--- config.mk ---
export PLATFORM = ihp-sg13g2
export DESIGN_NAME = inst_fetch
export DESIGN_NICKNAME = d
export VERILOG_FILES = /design/src/rtl/inst_fetch_pkg.sv /design/src/rtl/inst_fetch.sv
export SDC_FILE = /design/constraint.sdc
export NUM_CORES = 1
export LEC_CHECK = 0
export ABC_AREA = 1
export ABC_CLOCK_PERIOD_IN_PS = 6920
export BUFFER_PORTS_ARGS = -buffer_cell sg13g2_buf_4
export CORE_MARGIN = 25
export CORE_UTILIZATION = 58
export DETAILED_ROUTE_END_ITERATION = 8
export PLACE_DENSITY = 0.88
export SLEW_MARGIN = 20
export SYNTH_ARGS = -nofsm -noshare
export SYNTH_HDL_FRONTEND = slang
export SYNTH_SLANG_ARGS = --single-unit
--- constraint.sdc ---
create_clock -name clock -period 6.92 [get_ports clock]
set_clock_uncertainty 0.2 [all_clocks]
set_input_delay 0.346 -clock clock [delete_from_list [all_inputs] [get_ports clock]]
set_output_delay 0.346 -clock clock [all_outputs]
set_load 0.05 [all_outputs]
--- src/rtl/inst_fetch_pkg.sv ---
// rtl/inst_fetch_pkg.sv - shared constants for the instruction fetch stage
//   FSM state encoding, default reset PC, NOP word and the word-align helper.
package inst_fetch_pkg;

  localparam logic [1:0] ST_BOOT = 2'd0;
  localparam logic [1:0] ST_RUN  = 2'd1;
  localparam logic [1:0] ST_HALT = 2'd2;

  localparam logic [31:0] DEFAULT_RESET_PC = 32'h0000_0000;
  localparam logic [31:0] INST_NOP         = 32'h0000_0000;

  // Force a byte address onto a word boundary.
  function automatic logic [31:0] word_align(input logic [31:0] addr);
    return {addr[31:2], 2'b00};
  endfunction

endpackage

--- src/rtl/inst_fetch.sv ---
// rtl/inst_fetch.sv - PC generation and IF/ID pipeline register
//   clock/reset      : rising-edge clock, synchronous active-low reset
//   stall/flush      : hold the stage / kill the IF/ID contents
//   redirect_*       : branch/jump target, remembered if it arrives under stall
//   halt_req/resume  : enter and leave the HALT state
//   rom_addr/rom_data: byte address to the instruction ROM and its word
//   if_*             : IF/ID register towards the decoder
//   halted           : stage is in HALT
module inst_fetch
  import inst_fetch_pkg::*;
#(
  parameter logic [31:0] RESET_PC   = DEFAULT_RESET_PC,
  parameter int          ADDR_WIDTH = 8
) (
  input  logic        clock,
  input  logic        reset,
  input  logic        stall,
  input  logic        flush,
  input  logic        redirect_valid,
  input  logic [31:0] redirect_target,
  input  logic        halt_req,
  input  logic        resume,
  output logic [31:0] rom_addr,
  input  logic [31:0] rom_data,
  output logic        if_valid,
  output logic [31:0] if_inst,
  output logic [31:0] if_pc,
  output logic [31:0] if_pc_plus4,
  output logic        if_misalign,
  output logic        halted
);

  // The ROM word index is rom_addr[ADDR_WIDTH+1:2]; the PC itself stays full
  // width and wraps only through that truncation.
  if (ADDR_WIDTH < 1 || ADDR_WIDTH > 30) begin : g_bad_addr_width
    $error("inst_fetch: ADDR_WIDTH out of range");
  end

  logic [1:0]  state;
  logic [31:0] pc;
  logic        pend_valid;
  logic [31:0] pend_target;
  logic        mis_flag;
  logic        if_mis_q;

  logic [31:0] pc_plus4;
  logic        redir_taken;
  logic [31:0] redir_target;
  logic [31:0] next_pc;
  logic        next_mis;

  // A live redirect wins over a remembered one; either way the pending
  // slot is consumed when the stage advances.
  always_comb begin
    pc_plus4     = pc + 32'd4;
    redir_taken  = redirect_valid | pend_valid;
    redir_target = redirect_valid ? redirect_target : pend_target;
    next_pc      = redir_taken ? word_align(redir_target) : pc_plus4;
    next_mis     = redir_taken && (redir_target[1:0] != 2'b00);
  end

  always_ff @(posedge clock) begin
    if (!reset) begin
      state       <= ST_BOOT;
      pc          <= RESET_PC;
      pend_valid  <= 1'b0;
      pend_target <= 32'h0;
      mis_flag    <= 1'b0;
      if_valid    <= 1'b0;
      if_inst     <= INST_NOP;
      if_pc       <= 32'h0;
      if_pc_plus4 <= 32'h0;
      if_mis_q    <= 1'b0;
    end else begin
      case (state)
        ST_BOOT: begin
          // One idle cycle so the ROM sees RESET_PC before the first capture.
          state <= ST_RUN;
        end
        ST_RUN: begin
          if (stall) begin
            // Remember the newest redirect seen while stalled.
            if (redirect_valid) begin
              pend_valid  <= 1'b1;
              pend_target <= redirect_target;
            end
          end else begin
            // The word at pc is always captured, so the instruction on the
            // redirecting edge survives as the delay slot.
            if_valid    <= 1'b1;
            if_inst     <= rom_data;
            if_pc       <= pc;
            if_pc_plus4 <= pc_plus4;
            if_mis_q    <= mis_flag;
            pc          <= next_pc;
            mis_flag    <= next_mis;
            if (redir_taken) begin
              pend_valid <= 1'b0;
            end
            if (halt_req) begin
              state <= ST_HALT;
            end
          end
        end
        ST_HALT: begin
          if_valid <= 1'b0;
          if (resume) begin
            state <= ST_RUN;
          end
        end
        default: begin
          state <= ST_BOOT;
        end
      endcase

      // Flush only kills IF/ID; the PC path above is unaffected.
      if (flush) begin
        if_valid <= 1'b0;
        if_inst  <= INST_NOP;
      end
    end
  end

  assign rom_addr    = pc;
  assign halted      = (state == ST_HALT);
  assign if_misalign = if_mis_q & if_valid;

endmodule
# After elaboration in Yosys (flattened, before gate mapping)
# Index checks and enable logic that the tools add are counted.
# Widths: inputs -> output; s select.
classes:
  n_addsub: 1
  n_eq_ne: 6
  muxes: 11
  n_bitwise: 4
  n_reduce_logical: 11
ops:
  columns: ["op", "count"]
  rows:
  - ["$mux 32", 2]
  - ["$add 32x3->32 const B", 1]
  - ["$mux 2", 3]
  - ["$ne 2x2->1 const B", 3]
  - ["$pmux 2 s3", 1]
  - ["$reduce_and 2->1", 3]
  - ["$reduce_and 3->1", 2]
  - ["$reduce_bool 2->1", 3]
  - ["$mux 1", 4]
  - ["$eq 2x1->1 const B", 1]
  - ["$eq 2x2->1 const B", 1]
  - ["$logic_not 2->1", 1]
  - ["$ne 2x1->1 const B", 1]
  - ["$not 1->1", 2]
  - ["$pmux 1 s2", 1]
  - ["$reduce_or 2->1", 1]
  - ["$and 1x1->1", 1]
  - ["$logic_and 1x1->1", 1]
  - ["$or 1x1->1", 1]
totals:
  ff_bits: 166
  inputBits: 71
  out_inout_bits: 131
  wordCells: 43

# Depth between registers and ports, before layout
# Gate-level depths: netlist of the first run.
logic_depth:
  depth_word: 3
  mapped_depth: 15
  depth_no_buf: 14

# Worst setup path after synthesis of the first run
# Ideal clock, no wire load.
synth_path:
  path_kind: "register to register"
  start: "register pc[2] (netlist: rom_addr[2])"
  end: "register if_pc_plus4[31]"
  setup_time_ns: 0.129
  t_arrival_ns: 2.287
  t_required_ns: 6.591
  slack_ns: 4.304
  stages_incl_launch_ff: 13
  n_path_buf: 1
  period_less_slack_ns: 2.616
  cell_sequence: "dfrbpq_1 buf_16 nand3_1 nor3_2 nand4_1 nor3_2 nand4_1 nor3_2 nand4_1 nor3_2 nand4_1 xor2_1 o21ai_1"
synth_via:
  elab_chain_cells: 1
synth_lines:
  columns: ["element", "line", "text"]
  rows:
  - ["start: declaration", "inst_fetch.sv:40", "logic [31:0] pc;"]
  - ["start signal: assignment", "inst_fetch.sv:95", "pc <= next_pc;"]
  - ["$add 32x3->32", "inst_fetch.sv:55", "pc_plus4 = pc + 32'd4;"]
  - ["end signal: assignment", "inst_fetch.sv:93", "if_pc_plus4 <= pc_plus4;"]
  - ["end: declaration", "inst_fetch.sv:28", "output logic [31:0] if_pc_plus4,"]
# Every way passes these cells.
# A chain may end at the register's enable or synchronous reset.

# Worst setup path in the final report of the first run
layout_path:
  start: "register pc[2] (netlist: rom_addr[2])"
  end: "register pc[29] (netlist: rom_addr[29])"
layout_via:
  elab_chain_cells: 2
layout_lines:
  columns: ["element", "line", "text"]
  rows:
  - ["$add 32x3->32", "inst_fetch.sv:55", null]
  - ["$mux 32", "inst_fetch.sv:58", "next_pc = redir_taken ? word_align(redir_target) : pc_plus4;"]
# Every way passes these cells.

==> metrics.cfg, run 1 <==
[run_status]
status = finished with violations
violations = max-fanout violations

[die]
fp.dieH_um = 203.0
initial_core_util = 0.5901
die_x_um = 203.0
rows = 40
core_um2 = 23010
ios = 202
die-area_um2 = 41200
nWellTaps = 0

[place]
numPortBuffers = 195
hpwl_um = 25830
gp_congestion = 0.5705

[synthesis]
avgSynthCellArea_um2 = 15.82
ys_seq_area_frac = 0.5774
ys_types = 21
synth_cells = 858
ys_seq_elements = 160
yosys_warnings = 1
synth_area_um2 = 13580

[global_route]
overflow = 0
grt_use_total = 0.1130
grt_pass1_vias = 7318
grt_max_degree = 17
grt_first_pass_wirelength_um = 53240
antenna_found_initial = 0

[worst_hold_path]
hold_depth = 4
hp-class = input port to flop

[drt]
ant_nets = 0
vias = 7331
wirelength_um = 35390
viasPerCell = 5.583
drt_pass1_iterations = 5
drt_first_iter_violations = 497
wl_per_cell_um = 26.96
drcViolationCount = 0

[flow_run]
drv_cap = 0

[critical_path]
critPathSlowestCell = nand4_1
cp.required_ps = 6970
r2r_start = rom_addr[2]
crit_top_cell = nor3_2
end_kind = flop
worst-path-buf-inv = 0
start_kind = flop
startpoint = rom_addr[2]
critPathMaxFanout = 8
r2r_cells = 14
critPathKind = flop to flop
endpoint = rom_addr[29]
crit_cells = 14
arrival_ps = 3090
reg2reg_to = rom_addr[29]
r2r_slack_ps = 3880
path_cells = nand3_1, nor3_2, nand4_1, nor3_2, nand4_1, nor3_2, nand4_1, nor3_2, nand3_1, nand2b_1, nand3_1, nand2_1, nand2_1, nand2_1
cpLargestDelayFamily = simple AND/OR/NAND/NOR gates
slowest_delay_ps = 300

[clock_network]
clockRootBuffer = buf_8
post_cts.repair.setup_buffers = 0
cts_buffers = 49
clk_pin_slew_worst_paths_ps = 30
cts_tree = done
cts_buffer_depth = 3
cts_resized = 0
clk_latency_ps = 370
htreeDepth = 5
cts.sinks = 160

[timing]
drv_fanout = 1
slew_headroom = 0.8809
worst_pin_slew_ps = 298.7
hold_violations = 0
tns_ps = 0
slew_violations = 0
post-route-period-util = 0.4389
rsz0062_at_grt = no
period_needed_ps = 3037
setup_viol = 0
max_freq_mhz = 329.2

[final_layout]
fin_nets = 1386
mostFrequentLayoutCell = buf_4
drive_gt1_frac = 0.1896
area_delta_synth_final_pct = 45.20
final_cell_mix = 195 x buf_4, 187 x o21ai_1, 160 x dfrbpq_1, 160 x tiehi, 130 x a21oi_1
antenna_cells = 0

[pwr]
power_density_nw_per_um2 = 129.2
p_leak_nw = 396.4
ir_worst_vdd_uv = 1759
p_total_mw = 2.547

[layout make-up]
type                    count  area, µm²
repair buffers            305       3937
fillers                   760       3295
multi-input cells         519       4605
flip-flops and latches    160       7838
inverters                 114      622.3
clock buffers              49       1504
tie cells                 166       1205
[repair_timing]
action,4_1_cts,5_1_grt
setup endpoints to repair,0,0
hold buffers,34,0
endpoints found under the hold margin,37,0
[registers in the layout, summed over array words and instances (netlist names)]
register / count
if_mis_q: 1
if_valid: 1
if_inst: 32
mis_flag: 1
if_pc: 30
state: 2
pend_target: 32
if_pc_plus4: 30
pend_valid: 1
rom_addr: 30
[per-layer routing]
| layer | vias up | wire length, µm | global-route usage |
|---|---|---|---|
| Metal3 | 302 | 15560 | 0.1744 |
| Metal4 | 8 | 1718 | 0.004330 |
| Metal5 | - | 42 | 0 |
| Metal1 | 3685 | - | - |
| Metal2 | 3336 | 18070 | 0.2858 |
[worst register-to-register path: cells and delay by family, from the launching register on]
family,cells,stage delay [ps]
simple gates,14,2440
flops,1,280
[worst min path at each step]
| stage | from | slack [ps] | to |
|---|---|---|---|
| 3_3_place_gp | if_inst[28] | 80 | if_inst[28] |
| 6_report | resume | 20 | state[1] |
| 3_5_place_dp | if_pc[10] | 80 | if_pc[10] |
| 2_1_floorplan | mis_flag | 70 | if_mis_q |
| 5_1_grt | resume | 10 | state[1] |
| 4_1_cts | resume | 0.9 | state[1] |
[cells in the mapped netlist]
cell type / number / area (µm²)
nor2b_1: 2 / 18.14
nor3_1: 3 / 27.22
a21oi_1: 130 / 1179
dfrbpq_1: 160 / 7838
nand3_1: 9 / 81.65
a21o_1: 5 / 63.50
nand2_1: 116 / 841.9
buf_1: 62 / 450.0
inv_1: 113 / 615.1
nand2b_1: 8 / 72.58
xnor2_1: 16 / 232.2
inv_2: 1 / 7.258
o21ai_1: 187 / 1696
nand4_1: 5 / 54.43
nor2_1: 30 / 217.7
tielo: 1 / 7.258
a22oi_1: 1 / 10.85
buf_16: 1 / 45.36
tiehi: 1 / 7.258
xor2_1: 3 / 43.55
nor3_2: 4 / 65.32
[power by group]
part	internal, mW	switching [mW]
Clock	0.685	0.305
Sequential	1.31	0.0176
Combinational	0.0832	0.150
[cells by family (layout without fill, tap and decap cells)]
| kind of cell | Yosys count | in the layout | synth area share |
|---|---|---|---|
| simple gates | 177 | 177 | 0.1016 |
| buf+inv | 177 | 468 | 0.08233 |
| compound gates | 323 | 323 | 0.2173 |
| other cells | 2 | 166 | 0.001069 |
| xor+xnor | 19 | 19 | 0.02032 |
| flops | 160 | 160 | 0.5774 |
[stage by stage]
stage | setup slack [ps] | utilization | instances | hold slack, ps | area (µm²)
floorplan | 4304 | - | 1022 | 67.55 | 14770
global placement | 4168 | 0.7673 | 1230 | 78.26 | 17650
detailed placement | 3965 | 0.7673 | 1230 | 83.28 | 17650
CTS | 3905 | 0.8568 | 1313 | 0.8736 | 19710
global route | 3618 | 0.8568 | 1313 | 9.891 | 19710
finish | 3883 | 0.8568 | 1313 | 19.20 | 19710
Power figures use the tool's default switching activity.
==> inputs of run 2 (changes only) <==
--- a/config.mk
+++ b/config.mk
@@ -6,12 +6,12 @@
 export NUM_CORES = 1
 export LEC_CHECK = 0
 export ABC_AREA = 1
-export ABC_CLOCK_PERIOD_IN_PS = 6920
+export ABC_CLOCK_PERIOD_IN_PS = 2750
 export BUFFER_PORTS_ARGS = -buffer_cell sg13g2_buf_4
 export CORE_MARGIN = 25
-export CORE_UTILIZATION = 58
+export CORE_UTILIZATION = 49
 export DETAILED_ROUTE_END_ITERATION = 8
-export PLACE_DENSITY = 0.88
+export PLACE_DENSITY = 0.79
 export SLEW_MARGIN = 20
 export SYNTH_ARGS = -nofsm -noshare
 export SYNTH_HDL_FRONTEND = slang
==> constraint.sdc (replaced) <==
create_clock -name clock -period 2.75 [get_ports clock]
set_clock_uncertainty 0.2 [all_clocks]
set_input_delay 0.1375 -clock clock [delete_from_list [all_inputs] [get_ports clock]]
set_output_delay 0.1375 -clock clock [all_outputs]
set_load 0.05 [all_outputs]
==> metrics.cfg, run 2 (same netlist as run 1, synthesis figures left out) <==
[critical_path]
start_kind = flop
path_cells = nand3_1, nor3_2, nand4_1, nor3_2, nand4_1, buf_2, nor3_2, nand4_1, buf_2, nor3_2, nand3_1, nand2b_1, nand3_1, nand2_1, nand2_1, nand2_1
end_kind = flop
arrival_ps = 2640
slowest_delay_ps = 230
critPathMaxFanout = 6
critPathKind = flop to flop
r2r_cells = 16
crit_top_cell = nor3_2
cp.required_ps = 2810
critPathSlowestCell = dfrbpq_1

[timing]
drv_fanout = 1
slew_violations = 0
worst_pin_slew_ps = 318.6
hold_violations = 0
post-route-period-util = 0.9400
setup_viol = 0
max_freq_mhz = 386.8
period_needed_ps = 2585
slew_headroom = 0.8729

[pwr]
p_sw_mw = 1.184
ir_worst_vdd_uv = 18830
clockPowerShare = 0.386
power_density_nw_per_um2 = 314.5
p_leak_nw = 587.9
p_seq_frac = 0.517
power_switching_share = 0.1838
internal_power_mw = 5.254
power_frac_comb = 0.097

[die]
ios = 202
die-area_um2 = 46850
rows = 43
die_x_um = 216.4
fp.dieH_um = 216.4
initial_core_util = 0.5043
core_um2 = 26920
nWellTaps = 0

[clock_network]
htreeDepth = 5
clockRootBuffer = buf_8
cts_buffers = 49
cts.sinks = 160
cts_resized = 0
clk_pin_slew_worst_paths_ps = 30
cts_buffer_depth = 3
cts_tree = done
clk_latency_ps = 370

[global_route]
overflow = 0
grt_pass1_vias = 7349
grt_first_pass_wirelength_um = 53000
grt_use_total = 0.09882
antenna_found_initial = 0
grt_max_degree = 17

[drt]
drt_first_iter_violations = 499
route.metal3.wl_um = 15680
drt_pass1_iterations = 5
wl_metal4_um = 1411
viasPerCell = 5.304
wl_metal2_um = 18320
wirelength_um = 35420
drcViolationCount = 0
ant_nets = 0
vias = 7224
wl_per_cell_um = 26.00

[run_status]
violations = max-fanout violations
status = finished with violations

[final_layout]
antenna_cells = 0
reg_top3 = if_inst: 32 flops, pend_target: 32 flops
stdcell_area_um2 = 20470
area_delta_synth_final_pct = 50.77
fin_nets = 1435
nFillCells = 1109
drive_gt1_frac = 0.1850
fin_util = 0.7604
final_cell_mix = 196 x buf_4, 187 x o21ai_1, 160 x dfrbpq_1, 160 x tiehi, 130 x a21oi_1
mostFrequentLayoutCell = buf_4

[place]
hpwl_um = 26120
gp_congestion = 0.5766
postPlaceCellArea_um2 = 17680
numPortBuffers = 195

[worst_hold_path]
hp-class = flop to flop
hold_depth = 2

[flow_run]
drv_cap = 0

-- run 2: cell types whose count changed in the layout (fill, tap and decap cells not counted) --
cell and delta:
dlygate4sd3_1 +43, buf_1 +3, buf_2 +2, buf_4 +1
-- run 2: stage by stage --
stage / setup TNS [ps] / cells / hold WS, ps / setup slack [ps] / power, mW
2_1_floorplan: 0 / 1022 / 36.42 / 134.2 / 3.668
3_3_place_gp: 0 / 1233 / 76.98 / 213.9 / 3.876
3_5_place_dp: 0 / 1233 / 84.27 / 83.32 / 3.889
4_1_cts: 0 / 1359 / 90.33 / 59.67 / 6.446
5_1_grt: -36.29 / 1362 / 98.08 / -20.81 / 6.625
6_report: 0 / 1362 / 88.61 / 164.9 / 6.438
-- run 2: worst paths after layout --
kind,from,endpoint,slack [ps]
min reg2reg,if_pc[2],if_pc[2],90
max,rom_addr[3],rom_addr[29],160
min,if_pc[2],if_pc[2],90
max reg2reg,rom_addr[3],rom_addr[29],160
-- run 2: layout make-up --
| class | count | area, µm² | share of cell area |
|---|---|---|---|
| Sequential cell | 160 | 7838 | 0.3829 |
| Timing Repair Buffer | 354 | 4694 | 0.2293 |
| Multi-Input combinational cell | 519 | 4605 | 0.2250 |
| Clock buffer | 49 | 1504 | 0.07349 |
| Tie cell | 166 | 1205 | 0.05886 |
| Inverter | 114 | 622.3 | 0.03041 |
-- run 2: per-layer routing --
| layer | part of all wire | global-route usage |
|---|---|---|
| Metal2 | 0.52 | 0.2497 |
| Metal3 | 0.44 | 0.1536 |
| Metal4 | 0.040 | 0.002399 |
| Metal5 | 0.00011 | 0 |
-- run 2: critical path, delay by kind of cell, from the launching register on --
kind                   cells  cell delay (ps)
DFF                        1              230
buffers and inverters      2              250
and+or+nand+nor           14             1790
-- run 2: power groups by stage --
stage / combinational (mW) / sequential, mW / clock (mW)
2_1_floorplan: 0.221 / 3.45 / 0
3_3_place_gp: 0.527 / 3.35 / 0
3_5_place_dp: 0.537 / 3.35 / 0
4_1_cts: 0.612 / 3.33 / 2.51
5_1_grt: 0.676 / 3.33 / 2.61
6_report: 0.625 / 3.33 / 2.48
-- run 2: repair_timing --
action / CTS / global route
setup buffers: 0 / 3
endpoints found under the hold margin: 111 / 0
setup endpoints to repair: 0 / 10
hold buffers: 77 / 0
==> inputs of run 3 (changes only) <==
--- a/config.mk
+++ b/config.mk
@@ -8,6 +8,7 @@
 export ABC_AREA = 1
 export ABC_CLOCK_PERIOD_IN_PS = 2750
 export BUFFER_PORTS_ARGS = -buffer_cell sg13g2_buf_4
+export CORE_ASPECT_RATIO = 1.5
 export CORE_MARGIN = 25
 export CORE_UTILIZATION = 49
 export DETAILED_ROUTE_END_ITERATION = 8
==> metrics.cfg, run 3 (same netlist as run 1, synthesis figures left out) <==
[timing]
worst_pin_slew_ps = 320.9
tns_ps = 0
max_freq_mhz = 395.3
post-route-period-util = 0.9200
hold_violations = 0
setup_viol = 0
slew_violations = 0
slew_headroom = 0.8720
drv_fanout = 1
rsz0062_at_grt = no
period_needed_ps = 2530

[global_route]
grt_use_total = 0.09992
grt_first_pass_wirelength_um = 52840
antenna_found_initial = 0
overflow = 0
grt_pass1_vias = 7403
grt_max_degree = 17

[place]
gp_congestion = 0.5641
numPortBuffers = 195
hpwl_um = 25560

[drt]
drcViolationCount = 0
wl_per_cell_um = 25.24
ant_nets = 0
viasPerCell = 5.285
wirelength_um = 34630
vias = 7251
drt_pass1_iterations = 5
drt_first_iter_violations = 588

[die]
rows = 53
die-area_um2 = 47190
core_um2 = 27120
initial_core_util = 0.5006
die_x_um = 185.9
nWellTaps = 0
ios = 202
fp.dieH_um = 253.9

[clock_network]
cts_buffers = 49
cts_tree = done
clockRootBuffer = buf_8
clk_latency_ps = 370
clk_pin_slew_worst_paths_ps = 20
cts_buffer_depth = 3
htreeDepth = 5
cts.sinks = 160

[pwr]
ir_worst_vdd_uv = 3809
power_density_nw_per_um2 = 312.2
p_leak_nw = 594.1
p_total_mw = 6.432

[critical_path]
start_kind = flop
cp.required_ps = 2790
end_kind = flop
r2r_start = rom_addr[2]
slowest_delay_ps = 230
critPathSlowestCell = dfrbpq_2
r2r_cells = 16
path_cells = nand3_1, nor3_2, nand4_1, nor3_2, nand4_1, nor3_2, nand4_1, buf_2, buf_1, nor2_1, inv_1, nor3_1, nor2_1, nor2_1, nor2_1, o21ai_1
crit_top_cell = nor2_1
endpoint = rom_addr[28]
r2r_slack_ps = 220
critPathMaxFanout = 8
reg2reg_to = rom_addr[28]
arrival_ps = 2570
critPathKind = flop to flop
startpoint = rom_addr[2]

[final_layout]
antenna_cells = 0
drive_gt1_frac = 0.1837
multi_input_area_um2 = 4605
reg_top3 = if_inst: 32 flops, pend_target: 32 flops
nFillCells = 1109
mostFrequentLayoutCell = buf_4
area_delta_synth_final_pct = 51.74
fin_nets = 1445
area.sequential_um2 = 7840
final_cell_mix = 195 x buf_4, 187 x o21ai_1, 160 x tiehi

[run_status]
status = finished with violations
violations = max-fanout violations

[flow_run]
drv_cap = 0

[worst_hold_path]
hp-class = input port to flop

-- run 3: cell types whose count changed in the layout (fill, tap and decap cells not counted) --
cell and delta:
buf_1 +4, buf_4 -1, dfrbpq_1 -1, dfrbpq_2 +1, dlygate4sd3_1 +7
-- run 3: worst min-delay path by stage --
| stage | start | depth (start not counted) | end | slack (ps) |
|---|---|---|---|---|
| 2_1_floorplan | rom_data[0] | 2 | if_inst[0] | 40 |
| 3_3_place_gp | if_inst[7] | 2 | if_inst[7] | 80 |
| 3_5_place_dp | if_inst[17] | 2 | if_inst[17] | 80 |
| 4_1_cts | flush | 5 | if_inst[3] | 40 |
| 5_1_grt | flush | 5 | if_inst[3] | 60 |
| 6_report | flush | 5 | if_inst[7] | 60 |
-- run 3: stage by stage --
stage | cell area (µm²) | utilization | setup slack, ps | hold slack, ps | std cells
2_1_floorplan | 14770 | - | 134.2 | 36.42 | 1022
3_3_place_gp | 17650 | 0.6509 | 59.98 | 78.10 | 1230
3_5_place_dp | 17650 | 0.6509 | -65.09 | 83.54 | 1230
4_1_cts | 20550 | 0.7579 | 55.90 | 38.15 | 1366
5_1_grt | 20600 | 0.7596 | 47.33 | 55.60 | 1372
6_report | 20600 | 0.7596 | 220.0 | 63.07 | 1372
-- run 3: worst max-delay path, delay by kind of cell (launching register included) --
kind / cells / cell delay, ps
flops: 1 / 230
buf+inv: 3 / 270
simple gates: 12 / 1600
compound gates: 1 / 90
-- run 3: area by class of cell --
| cell class | instances | share of cell area |
|---|---|---|
| Multi-Input combinational cell | 519 | 0.2236 |
| Clock buffer | 49 | 0.07302 |
| Sequential cell | 160 | 0.3806 |
| Timing Repair Buffer | 364 | 0.2341 |
| Tie cell | 166 | 0.05849 |
| Inverter | 114 | 0.03021 |
-- run 3: repair_timing --
| action | in CTS | in global routing |
|---|---|---|
| pin swaps | 2 | 5 |
| endpoints found under the setup margin | 9 | 11 |
| endpoints found under the hold margin | 108 | 0 |
| setup buffers | 3 | 6 |
| hold buffers | 84 | 0 |
| gates resized for setup | 0 | 1 |
-- run 3: layer usage --
layer	up-vias	track usage	wire, µm
Metal5	-	0	0
Metal4	0	0.002428	1462
Metal3	212	0.1512	15080
Metal2	3235	0.2560	18090
Metal1	3804	-	-
-- run 3: where the power goes --
part,internal [mW],switching [mW]
combinational,0.248,0.377
clock,1.72,0.755
sequential,3.29,0.0421
total,5.26,1.17
